==> src/rtl/tb4004_pkg.sv <==
// Shared types and sizes for the 4004 testbench-system data RAM path.
package tb4004_pkg;

  localparam int RAM_ADDR_W = 12;
  localparam int RAM_DATA_W = 4;

  typedef enum logic [1:0] {
    ARB_IDLE = 2'd0,
    ARB_OWN0 = 2'd1,
    ARB_OWN1 = 2'd2
  } arb_state_e;

  localparam logic PRIO_RR    = 1'b0;
  localparam logic PRIO_FIXED = 1'b1;

endpackage

==> src/rtl/ram_arbiter_pick.sv <==
// Combinational two-way requester pick: round-robin or fixed port-0 priority on a tie.
module ram_arb_pick
  import tb4004_pkg::*;
(
  input  logic req0_i,
  input  logic req1_i,
  input  logic rr_last_i,
  input  logic mode_i,
  output logic sel_o,
  output logic any_o
);

  always_comb begin
    any_o = req0_i | req1_i;
    sel_o = req1_i;
    if (req0_i && req1_i) begin
      sel_o = (mode_i == PRIO_FIXED) ? 1'b0 : ~rr_last_i;
    end
  end

endmodule

==> src/rtl/ram_arbiter.sv <==
// Two-port arbiter for the 4096x4 data RAM: one access per cycle, read data at latency 1,
// optional locked ownership with a bounded hold time.
module ram_arbiter
  import tb4004_pkg::*;
#(
  parameter int PRIO_MODE = 0,
  parameter int MAX_HOLD  = 16
) (
  input  logic                  clk,
  input  logic                  rst,
  input  logic                  p0Req,
  input  logic                  p0We,
  input  logic                  p0Lock,
  input  logic [RAM_ADDR_W-1:0] p0Addr,
  input  logic [RAM_DATA_W-1:0] p0WData,
  output logic                  p0Gnt,
  output logic                  p0RValid,
  output logic [RAM_DATA_W-1:0] p0RData,
  input  logic                  p1Req,
  input  logic                  p1We,
  input  logic                  p1Lock,
  input  logic [RAM_ADDR_W-1:0] p1Addr,
  input  logic [RAM_DATA_W-1:0] p1WData,
  output logic                  p1Gnt,
  output logic                  p1RValid,
  output logic [RAM_DATA_W-1:0] p1RData,
  output logic                  ramWe,
  output logic                  ramRe,
  output logic [RAM_ADDR_W-1:0] ramAddr,
  output logic [RAM_DATA_W-1:0] ramDataIn,
  input  logic [RAM_DATA_W-1:0] ramDataOut
);

  localparam int                HOLD_W    = $clog2(MAX_HOLD + 1);
  localparam logic [HOLD_W-1:0] HOLD_ONE  = HOLD_W'(1);
  localparam logic [HOLD_W-1:0] HOLD_LAST = HOLD_W'(MAX_HOLD - 1);
  localparam logic [HOLD_W-1:0] HOLD_MAX  = HOLD_W'(MAX_HOLD);

  logic [1:0]            req, we, lock;
  logic [RAM_ADDR_W-1:0] addr  [2];
  logic [RAM_DATA_W-1:0] wdata [2];

  arb_state_e            state_q, state_d;
  logic [HOLD_W-1:0]     hold_q, hold_d;
  logic                  rr_last_q, rr_last_d;
  logic                  rtag_vld_q, rtag_vld_d;
  logic                  rtag_port_q, rtag_port_d;
  logic [RAM_ADDR_W-1:0] addr_q, addr_d;
  logic [RAM_DATA_W-1:0] wdata_q, wdata_d;

  logic pick_sel, pick_any;
  logic gnt_vld, gnt_port, own_port;

  assign req      = {p1Req, p0Req};
  assign we       = {p1We, p0We};
  assign lock     = {p1Lock, p0Lock};
  assign addr[0]  = p0Addr;
  assign addr[1]  = p1Addr;
  assign wdata[0] = p0WData;
  assign wdata[1] = p1WData;

  ram_arb_pick u_pick (
    .req0_i   (p0Req),
    .req1_i   (p1Req),
    .rr_last_i(rr_last_q),
    .mode_i   (PRIO_MODE != 0),
    .sel_o    (pick_sel),
    .any_o    (pick_any)
  );

  always_comb begin
    state_d   = state_q;
    hold_d    = hold_q;
    rr_last_d = rr_last_q;
    gnt_vld   = 1'b0;
    gnt_port  = 1'b0;
    own_port  = (state_q == ARB_OWN1);
    case (state_q)
      ARB_IDLE: begin
        gnt_vld  = pick_any;
        gnt_port = pick_sel;
        if (pick_any && lock[pick_sel]) begin
          state_d = pick_sel ? ARB_OWN1 : ARB_OWN0;
          hold_d  = HOLD_ONE;
        end
      end
      ARB_OWN0, ARB_OWN1: begin
        gnt_vld  = req[own_port];
        gnt_port = own_port;
        if (hold_q != HOLD_MAX) hold_d = hold_q + 1'b1;
        // Granted-without-lock and idle-without-lock both reduce to lock==0.
        if (!lock[own_port] || (hold_q == HOLD_LAST)) begin
          state_d = ARB_IDLE;
          hold_d  = '0;
        end
      end
      default: begin
        state_d = ARB_IDLE;
        hold_d  = '0;
      end
    endcase
    if (rst) gnt_vld = 1'b0;
    if (gnt_vld) rr_last_d = gnt_port;
    rtag_vld_d  = gnt_vld && !we[gnt_port];
    rtag_port_d = gnt_port;
    addr_d      = gnt_vld ? addr[gnt_port]  : addr_q;
    wdata_d     = gnt_vld ? wdata[gnt_port] : wdata_q;
  end

  always_ff @(posedge clk) begin
    if (rst) begin
      state_q     <= ARB_IDLE;
      hold_q      <= '0;
      rr_last_q   <= 1'b1;
      rtag_vld_q  <= 1'b0;
      rtag_port_q <= 1'b0;
      addr_q      <= '0;
      wdata_q     <= '0;
    end else begin
      state_q     <= state_d;
      hold_q      <= hold_d;
      rr_last_q   <= rr_last_d;
      rtag_vld_q  <= rtag_vld_d;
      rtag_port_q <= rtag_port_d;
      addr_q      <= addr_d;
      wdata_q     <= wdata_d;
    end
  end

  assign p0Gnt     = gnt_vld && !gnt_port;
  assign p1Gnt     = gnt_vld && gnt_port;
  assign ramWe     = gnt_vld && we[gnt_port];
  assign ramRe     = gnt_vld && !we[gnt_port];
  assign ramAddr   = rst ? '0 : addr_d;
  assign ramDataIn = rst ? '0 : wdata_d;

  // Reset in the data-return cycle must suppress the already-registered valid.
  assign p0RValid = rtag_vld_q && !rtag_port_q && !rst;
  assign p1RValid = rtag_vld_q && rtag_port_q && !rst;
  assign p0RData  = p0RValid ? ramDataOut : '0;
  assign p1RData  = p1RValid ? ramDataOut : '0;

endmodule

==> config.mk <==
export PLATFORM = ihp-sg13g2
export DESIGN_NAME = ram_arbiter
export DESIGN_NICKNAME = d
export VERILOG_FILES = /design/src/rtl/tb4004_pkg.sv /design/src/rtl/ram_arbiter_pick.sv /design/src/rtl/ram_arbiter.sv
export SDC_FILE = /design/constraint.sdc
export NUM_CORES = 1
export LEC_CHECK = 0
export BUFFER_PORTS_ARGS = -buffer_cell sg13g2_buf_2
export CAP_MARGIN = 15
export CORE_MARGIN = 25
export CORE_UTILIZATION = 45
export CTS_BUF_LIST = sg13g2_buf_4 sg13g2_buf_8
export DETAILED_ROUTE_END_ITERATION = 6
export PLACE_DENSITY_LB_ADDON = 0.2
export SYNTH_ARGS = -nofsm -noshare
export SYNTH_HDL_FRONTEND = slang
export SYNTH_SLANG_ARGS = --single-unit
==> constraint.sdc <==
create_clock -name clk -period 1.4 [get_ports clk]
set_clock_uncertainty 0.05 [all_clocks]
set_input_delay 0.42 -clock clk [delete_from_list [all_inputs] [get_ports clk]]
set_output_delay 0.42 -clock clk [all_outputs]
set_load 0.01 [all_outputs]
==> results of run 1 <==
## logic make-up after synthesis
kind of cell / share of synthesized area
compound gates: 0.239
buf+inv: 0.105
flops: 0.432
mux: 0.0123
other cells: 0.00246
simple gates: 0.209
## Yosys cell counts, types with 3 or more instances
cell type	instances	share of area
nor2_1	6	0.015
nand2_1	3	0.0074
buf_1	6	0.015
o21ai_1	20	0.062
a22oi_1	4	0.015
dfrbpq_1	26	0.43
inv_1	21	0.039
a21oi_1	23	0.071
nor2b_1	18	0.055
buf_8	4	0.032
buf_2	3	0.0092
and2_1	13	0.040
and3_1	3	0.013
nand3b_1	3	0.013
a221oi_1	16	0.079
nand3_1	7	0.022
nor3_1	3	0.0092
## area by class of cell
type,count,area (sq um)
tie cells,26,189
clock inverters,2,10.9
flip-flops and latches,26,1280
inverters,21,114
repair buffers,121,1330
clock buffers,5,72.6
multi-input cells,133,1430
fillers,325,1930
## timing repair
action,in CTS,in global routing
cloned,0,0
endpoints found under the setup margin,24,29
pin swaps,23,9
resized for setup,15,5
setup buffers,16,3
## where the power goes
group | internal (mW) | switching (mW)
sequential | 1.19 | 0.0368
clock | 0.136 | 0.152
combinational | 0.485 | 0.466
total | 1.81 | 0.655
## flip-flops by register name (all words and copies together), names as in the netlist
name	count
addr_q	12
state_q	2
hold_q	5
rr_last_q	1
wdata_q	4
rtag_vld_q	1
rtag_port_q	1
## routing by layer
layer,part of all wire,global-route usage
Metal2,0.58,0.153
Metal3,0.41,0.0846
Metal4,0.011,0
Metal5,0,0
## path summary, 6_finish.rpt
path / to / slack (ps) / from
max: ramAddr[1] / -250 / p0Req
min: addr_q[0]$_DFF_P_ / 260 / addr_q[0]$_DFF_P_
max reg2reg: rtag_vld_q$_SDFF_PP0_ / 190 / rr_last_q$_SDFFE_PP1P_
min reg2reg: addr_q[0]$_DFF_P_ / 260 / addr_q[0]$_DFF_P_
## worst max-delay path: cells and delay by family
family	cells	cell delay, ps
AO/OA/AOI/OAI	3	390
AND/OR/NAND/NOR	1	60
buffers and inverters	3	310
## stage by stage
stage	cell area, sq um	TNS, ps
floorplan	3220	-632
global placement	4070	-4760
detailed placement	4070	-5010
CTS	4430	-4230
global route	4430	-5250
finish	4430	-3980
==> metrics.md, run 1 <==
| Metric | Value |
|---|---|
| Status | complete, but fails checks |
| Failing checks | negative setup slack |
| Synth Register Bits | 26 |
| Port bufs | between 70 and 80 |
| Critical Path Source Type | input pin |
| DP Wirelength | 6020 um |
| Leading cell type in the layout, fill and taps excluded | buf_2 |
| Crit-path max FO | 7 |
| Final WL | 7260 um |
| Nets | 378 |
| Leakage | roughly 150 nW |
| Power per standard cell area | 556 mW/mm^2 |
| Crit. End Element | primary output |
| Final WS setup | -254 ps |
| Max-fanout violation count | 0 |
| CTS tree | done |
| Pre-CTS setup slack | -288 ps |
| CP Class | input pin to primary output |
| Max-Cap Viols | 0 |
| Most frequent cells in the layout | buf_2, buf_1, tiehi |
| CTS Buf Count | 5 |
| Worst-skew pair later-pin latency | ~190 ps |
| Wire length on Metal2 | approximately 4200 um |
| Yosys warning total | 1 |
| Tap Count | 0 |
| DRC | 0 |
| Synthesized area per cell | around 15 sq um |
| WHS Path Cells | 2 |
| Reg clk slew, reported paths | ~40 ps |
| Fin Hold WS | roughly 260 ps |
| Final Total Pwr | approximately 2.5 mW |
| CTS root buf | buf_4 |
| Initial core utilization | 0.463 |
| Final period util | 1.18 |
| CP Cell Sequence | buf_16, nand2_2, a21oi_2, buf_8, o21ai_1, a221oi_1, buf_2 |
| Max clock buf depth | 2 |
| # rows | 21 |
| Hold Vio Cnt, Final | 0 |
| Synth cell types | 29 |
| Die area | 0.0171 sq mm |
| Worst rel slew slack | 0.933 |
| Initial DRC count | 112 |
| Grt total ovfl | 0 |
| Hold buffer count at CTS | 0 |
| Chip height | 131 um |
| First-pass GRT wire length | 11400 um |
| Ratio of cells with drive above 1 in the final layout | 0.353 |
| Slew Limit Fails | 0 |
| GRT Total Usage | 0.0575 |
| Cell count after synthesis | about 200 |
| Max VDD drop | 4.49 mV |
| Post-layout min period | 1650 ps |
| Fmax | 0.604 GHz |
| Core ar. | 0.00636 sq mm |
| Antenna viol nets, final | 0 |
| Die extent in x | roughly 130 um |
| Number of global-route vias before repair | approximately 1800 |
| Most used DFF post-synth | dfrbpq_1 |
| CTS Sinks | 26 |
| Utilization after layout | 0.696 |
| CP arrival | about 1200 ps |
| Area Growth Syn to Fin | 50.3% |
| RSZ-0062 raised after global routing | yes |
| Non-Filler Instances | approximately 330 |
| Metal4 WL | around 80 um |
| GPL Wtd Cong | ~0.52 |
| Setup Viol. Count Final | 20 |
| Placed cell count | approximately 310 |
| H-Tree Depth | 2 |
| Worst EP required | slightly above 900 ps |
| Worst path slowest cell | a221oi_1 |
| Metal3 wire length | about 3000 um |
| WL/cell | between 20 and 25 um |
| Ports | between 70 and 80 |
| Worst min path class | register to register |
| Initial antenna violation count | 0 |
| Drt pass-1 iters | 4 |
| Cell area after synthesis | between 0.002 and 0.003 sq mm |
| Sequential fraction of the synthesis area | 0.432 |
| Via density | between 5 and 6 |
| Reg2reg path depth | 10 |
| Diodes inserted | 0 |
| CP max stage delay | approximately 180 ps |
| Tightest Pin Transition | 169 ps |
| Via Count | roughly 1800 |
| Pin count of the biggest net entering global routing | 9 |
Power figures use the tool's default switching activity.
==> inputs of run 2 (changes only) <==
--- a/config.mk
+++ b/config.mk
@@ -5,8 +5,9 @@
 export SDC_FILE = /design/constraint.sdc
 export NUM_CORES = 1
 export LEC_CHECK = 0
+export ABC_AREA = 1
 export BUFFER_PORTS_ARGS = -buffer_cell sg13g2_buf_2
-export CAP_MARGIN = 15
+export CAP_MARGIN = 20
 export CORE_MARGIN = 25
 export CORE_UTILIZATION = 45
 export CTS_BUF_LIST = sg13g2_buf_4 sg13g2_buf_8
==> run 2 against run 1 <==
Net effect: the run still ends with negative setup slack unresolved; highest routed layer unchanged; total power grew 19%; utilization up 8.7 points; largest cell class unchanged; register-to-register slack about the same.
==> metrics.md, run 2 <==
| Metric | Value |
|---|---|
| CP Class | input pin to primary output |
| CTS tree | done |
| Initial DRC count | ~140 |
| Multi-input gate area | between 0.0015 and 0.002 sq mm |
| Hold Vio Cnt, Final | 0 |
| Final WS setup | -280 ps |
| Reg with most FFs | addr_q |
| R2R Setup Slk | approximately 200 ps |
| Top cells by count, synth | nand2_1, nor2_1, dfrbpq_1, inv_1, nor2b_1 |
| Sequential fraction of the synthesis area | 0.444 |
| Worst min path class | register to register |
| Synth top area cells | dfrbpq_1, nand2_1, nor2_1, nor2b_1, inv_1 |
| Drt pass-1 iters | 4 |
| Max clock buf depth | 2 |
| Critical Path Source Type | input pin |
| GPL Wtd Cong | approximately 0.57 |
| Dpl cell area | 0.00408 sq mm |
| CTS Buf Count | 5 |
| Pin count of the biggest net entering global routing | 9 |
| FILL cells | between 200 and 300 |
| Fmax | 0.595 GHz |
| Utilization after layout | 0.783 |
| DRC | 0 |
| Crit path top cell by count | nand2_2 |
| Setup Viol. Count Final | 20 |
| Worst EP required | ~930 ps |
| Diodes inserted | 0 |
| Worst-skew pair later-pin latency | between 150 and 200 ps |
| Worst R2R Start | state_q[1]$_SDFFE_PP0P_ |
| Max-Cap Viols | 0 |
| Worst rel slew slack | 0.923 |
| CP Cell Sequence | buf_16, inv_8, a21oi_2, nand2_2, nand2_2, nor2_2, buf_8, buf_1, nand2_2, nor2b_2, nor2_2, buf_2 |
| Worst path slowest cell | buf_8 |
| Reg2reg path depth | 11 |
| Via Count | ~1900 |
| Nets | around 420 |
| Slew Limit Fails | 0 |
| Core ar. | 0.00599 sq mm |
| Max-fanout violation count | 0 |
| Fin Hold WS | approximately 250 ps |
| Antenna viol nets, final | 0 |
| Die extent in x | 130 um |
| Share of the synthesized area in the top cell type | 0.444 |
| Max VDD drop | ~8.4 mV |
| Via density | between 4 and 5 |
| GRT Total Usage | 0.0640 |
| FF+latch area | 0.00128 sq mm |
| Final WL | ~8500 um |
| Hold buffer count at CTS | 0 |
| Most common cell in the netlist | nand2_1 |
| Ratio of cells with drive above 1 in the final layout | 0.497 |
| Cell taking the most area after synthesis | dfrbpq_1 |
| Final Total Pwr | about 2.9 mW |
| Non-Filler Instances | 380 |
| Number of global-route vias before repair | approximately 1800 |
| H-Tree Depth | 2 |
| CTS Sinks | 26 |
| Post-layout min period | around 1700 ps |
| Most frequent cells in the layout | buf_2, nand2_1, nor2_2 |
| CP arrival | ~1200 ps |
| Reg clk slew, reported paths | around 50 ps |
| Status | complete, but fails checks |
| Power per standard cell area | 625 mW/mm^2 |
| Most used DFF post-synth | dfrbpq_1 |
| Synth Register Bits | 26 |
| Pre-CTS setup slack | -308 ps |
| Finished Cell Area | approximately 0.0047 sq mm |
| CP max stage delay | 100 ps |
| Cell count after synthesis | approximately 230 |
| DP Wirelength | 6450 um |
| Yosys warning total | 1 |
| Top flop regs | addr_q x12, hold_q x5, wdata_q x4 |
| Crit path launch | p1Req |
| Max FFs per register | 12 |
| Leakage | between 100 and 150 nW |
| Placed cell count | roughly 360 |
| Leading cell type in the layout, fill and taps excluded | buf_2 |
| CTS root buf | buf_4 |
| Final period util | 1.20 |
| Ports | 74 |
| Failing checks | negative setup slack |
| First-pass GRT wire length | about 12000 um |
| Tap Count | 0 |
| Synth cell types | 20 |
| Tightest Pin Transition | around 190 ps |
| # rows | 20 |
| Crit-path max FO | 8 |
| Grt total ovfl | 0 |
| Cell area after synthesis | 0.00287 sq mm |
| Crit path to | ramDataIn[1] |
| Area Growth Syn to Fin | 63.4% |
| Crit. End Element | primary output |
| TNS Setup | -4420 ps |
| Initial core utilization | 0.479 |
| Synthesized area per cell | 12.6 sq um |
| Die area | approximately 0.017 sq mm |
| WL/cell | around 22 um |
| Chip height | between 100 and 150 um |
| RSZ-0062 raised after global routing | yes |
| Worst reg2reg endpoint | wdata_q[1]$_DFF_P_ |
| Port bufs | 73 |
| Initial antenna violation count | 0 |
## run 2: cell types whose count changed after synthesis, sizes merged, moves of 12 or more
cell | before | now
nand2 | 5 | 73
nor2 | 6 | 46
a221oi | 16 | 0
and2 | 13 | 1
o21ai | 20 | 2
a21oi | 24 | 9
## run 2: cell type report
type	count	share of cell area
Sequential cell	26	0.273
Multi-Input combinational cell	170	0.351
Timing Repair Buffer	126	0.283
Tie cell	26	0.0403
Inverter	25	0.0356
Clock inverter	2	0.00232
Clock buffer	5	0.0155
## run 2: worst min path at each step
stage,start,endpoint,slack (ps),cells past startpoint
after detailed placement,hold_q[4]$_SDFFE_PP0P_,hold_q[4]$_SDFFE_PP0P_,240,2
after CTS,hold_q[4]$_SDFFE_PP0P_,hold_q[4]$_SDFFE_PP0P_,260,2
after global placement,hold_q[0]$_SDFFE_PP0P_,hold_q[0]$_SDFFE_PP0P_,240,2
after floorplan,hold_q[4]$_SDFFE_PP0P_,hold_q[4]$_SDFFE_PP0P_,220,2
final,hold_q[4]$_SDFFE_PP0P_,hold_q[4]$_SDFFE_PP0P_,250,2
after global routing,hold_q[4]$_SDFFE_PP0P_,hold_q[4]$_SDFFE_PP0P_,270,2
## run 2: power breakdown
group / internal, mW / total (mW) / switching, mW
logic: 0.637 / 1.35 / 0.710
clock network: 0.137 / 0.302 / 0.165
registers: 1.23 / 1.28 / 0.0506
## run 2: layer usage
metal | vias to the layer above | global-route usage | wire length, um
Metal4 | 0 | 0 | 257
Metal3 | 50 | 0.0976 | 3410
Metal2 | 821 | 0.166 | 4830
Metal5 | - | 0 | 0
Metal1 | 986 | - | -
## run 2: what timing repair did
item,CTS,global route
resized for setup,44,35
endpoints found under the setup margin,30,30
setup buffers,8,8
pin swaps,5,13
## run 2: logic make-up (layout without fill, tap and decap cells)
logic type / count (synthesis) / after routing / synth area share
flip-flops: 26 / 26 / 0.444
AO/OA/AOI/OAI: 11 / 11 / 0.0367
AND/OR/NAND/NOR: 158 / 158 / 0.441
XOR/XNOR: 1 / 1 / 0.00506
buffers and inverters: 31 / 158 / 0.0708
other: 1 / 26 / 0.00253
## run 2: worst max-delay path: cells and delay by family
kind,cells,cell delay (ps)
and+or+nand+nor,6,390
buffers and inverters,5,360
AOI/OAI and AO/OA,1,30
==> inputs of run 3 (changes only) <==
--- a/config.mk
+++ b/config.mk
@@ -6,12 +6,12 @@
 export NUM_CORES = 1
 export LEC_CHECK = 0
 export ABC_AREA = 1
-export BUFFER_PORTS_ARGS = -buffer_cell sg13g2_buf_2
 export CAP_MARGIN = 20
 export CORE_MARGIN = 25
 export CORE_UTILIZATION = 45
 export CTS_BUF_LIST = sg13g2_buf_4 sg13g2_buf_8
 export DETAILED_ROUTE_END_ITERATION = 6
+export DONT_BUFFER_PORTS = 1
 export PLACE_DENSITY_LB_ADDON = 0.2
 export SYNTH_ARGS = -nofsm -noshare
 export SYNTH_HDL_FRONTEND = slang
==> constraint.sdc (replaced) <==
create_clock -name clk -period 2.06 [get_ports clk]
set_clock_uncertainty 0.05 [all_clocks]
set_input_delay 0.618 -clock clk [delete_from_list [all_inputs] [get_ports clk]]
set_output_delay 0.618 -clock clk [all_outputs]
set_load 0.01 [all_outputs]
==> run 3 against run 2 <==
Net effect: the run now ends clean; combinational power fell by 61%; clock power fell by 33%; non-clock buffer count fell by 111; largest power group is now registers; highest routed layer unchanged.
==> metrics.md, run 3 (synthesized netlist as in run 2, its figures left out) <==
| Metric | Value |
|---|---|
| Wire length on Metal2 | ~3300 um |
| Diodes inserted | 0 |
| Via Count | roughly 1300 |
| Worst path slowest cell | nor2_2 |
| R2R Setup Slk | about 900 ps |
| Drt pass-1 iters | 4 |
| Final WS setup | ~87 ps |
| # rows | 20 |
| RSZ-0062 raised after global routing | no |
| Placed cell count | between 200 and 300 |
| CP Cell Sequence | inv_1, a21oi_2, nand2_2, nand2_2, nor2_2, buf_8, nand2_2, nand2_1, nor2_1, nor2_1 |
| Min-Delay Endpoint | hold_q[4]$_SDFFE_PP0P_ |
| Top flop regs | addr_q x12, hold_q x5, wdata_q x4 |
| Final period util | 0.958 |
| CP max stage delay | around 140 ps |
| Port bufs | 0 |
| Reg clk slew, reported paths | ~50 ps |
| Antenna viol nets, final | 0 |
| Chip height | between 100 and 150 um |
| Worst reg2reg endpoint | addr_q[10]$_DFF_P_ |
| Tap Count | 0 |
| Worst rel slew slack | 0.938 |
| Status | complete, no violations |
| Number of global-route vias before repair | approximately 1400 |
| DP Wirelength | about 5300 um |
| Leakage | about 180 nW |
| Buf/Inv on CP | 2 |
| Grt total ovfl | 0 |
| Worst EP required | 1390 ps |
| H-Tree Depth | 2 |
| Setup Viol. Count Final | 0 |
| GRT Total Usage | 0.0514 |
| CTS Buf Count | 5 |
| CP Class | input pin to primary output |
| Max-fanout violation count | 0 |
| Critical Path Source Type | input pin |
| Tightest Pin Transition | 156 ps |
| Hold Vio Cnt, Final | 0 |
| CTS Sinks | 26 |
| Max VDD drop | 2.88 mV |
| Worst-skew pair later-pin latency | about 200 ps |
| First-pass GRT wire length | approximately 9400 um |
| WHS Path Cells | 2 |
| WL/cell | 23.6 um |
| CP arrival | approximately 1300 ps |
| Pin count of the biggest net entering global routing | 28 |
| Max FFs per register | 12 |
| Initial DRC count | 67 |
| Hold path start | hold_q[4]$_SDFFE_PP0P_ |
| Crit-path max FO | 8 |
| Slew Limit Fails | 0 |
| CTS tree | done |
| Max clock buf depth | 2 |
| Core ar. | around 0.0060 sq mm |
| Power per standard cell area | 486 mW/mm^2 |
| Fmax | between 0.5 and 0.6 GHz |
| GPL Wtd Cong | slightly below 0.6 |
| TNS Setup | 0 ps |
| Max-Cap Viols | 0 |
| Worst R2R Start | state_q[1]$_SDFFE_PP0P_ |
| DRC | 0 |
| Reg with most FFs | addr_q |
| Die extent in x | 130 um |
| Metal3 wire length | just over 3000 um |
| Crit. End Element | primary output |
| Nets | approximately 310 |
| Post-layout min period | slightly below 2000 ps |
| Via density | approximately 5.0 |
| Fin Hold WS | ~250 ps |
| Worst min path class | register to register |
| Top Family by Delay on Critical Path | simple AND/OR/NAND/NOR gates |
| Non-Filler Instances | approximately 270 |
| Crit path top cell by count | nand2_2 |
| Die area | roughly 0.017 sq mm |
| Ratio of cells with drive above 1 in the final layout | 0.156 |
| Final WL | roughly 6400 um |
| Most frequent cells in the layout | nand2_1, nor2_1, dfrbpq_1, tiehi, inv_1 |
| Ports | 74 |
| Initial core utilization | 0.479 |
| Initial antenna violation count | 0 |
| Reg2reg path depth | 10 |
| CTS root buf | buf_4 |
| Leading cell type in the layout, fill and taps excluded | nand2_1 |
| Pre-CTS setup slack | 26.8 ps |
| Area Growth Syn to Fin | 14.3% |
| Metal4 WL | between 80 and 90 um |
## run 3: cell types whose count changed in the layout (fill, tap and decap cells not counted), sizes merged
cell,before,now
buf,131,20
## run 3: tightest hold or removal path: cells and delay by family, from the launching register on
| family | cells | cell delay, ps |
|---|---|---|
| buf+inv | 1 | 50 |
| simple gates | 1 | 40 |
| flops | 1 | 190 |
## run 3: metrics by stage
stage	instance area, sq um	total power, mW	util
detailed placement	3120	1.38	0.522
global placement	3120	1.38	0.522
global route	3280	1.70	0.548
floorplan	3050	1.24	-
finish	3280	1.59	0.548
CTS	3210	1.58	0.535
## run 3: area by class of cell
| cell class | instances | area (sq um) |
|---|---|---|
| Fill cell | 368 | 2710 |
| Multi-Input combinational cell | 170 | 1440 |
| Sequential cell | 26 | 1270 |
| Tie cell | 26 | 189 |
| Timing Repair Buffer | 15 | 154 |
| Inverter | 25 | 140 |
| Clock buffer | 5 | 72.6 |
| Clock inverter | 2 | 10.9 |
## run 3: metal layers
metal | vias to the layer above | track usage | share of wire
Metal1 | 765 | - | -
Metal2 | 553 | 0.120 | 0.51
Metal5 | - | 0 | 0
Metal4 | 0 | 0 | 0.013
Metal3 | 14 | 0.0886 | 0.48
## run 3: worst max path at each step
stage	startpoint	to	slack, ps	cells past startpoint
2_1_floorplan	p1Req	ramAddr[11]	60	9
5_1_grt	p1Req	ramAddr[10]	5	10
6_report	p1Req	ramAddr[10]	90	10
3_5_place_dp	p0Req	ramAddr[1]	30	8
3_3_place_gp	p0Req	ramAddr[11]	30	9
4_1_cts	p0Req	ramAddr[1]	20	8
## run 3: what timing repair did
item | in CTS | in global routing
endpoints found under the setup margin | 0 | 17
resized for setup | 0 | 17
hold buffers | 0 | 0
setup buffers | 0 | 2
## run 3: power breakdown
part	switching [mW]	total, mW	internal (mW)
clock network	0.109	0.202	0.0927
logic	0.331	0.521	0.189
registers	0.0376	0.872	0.834
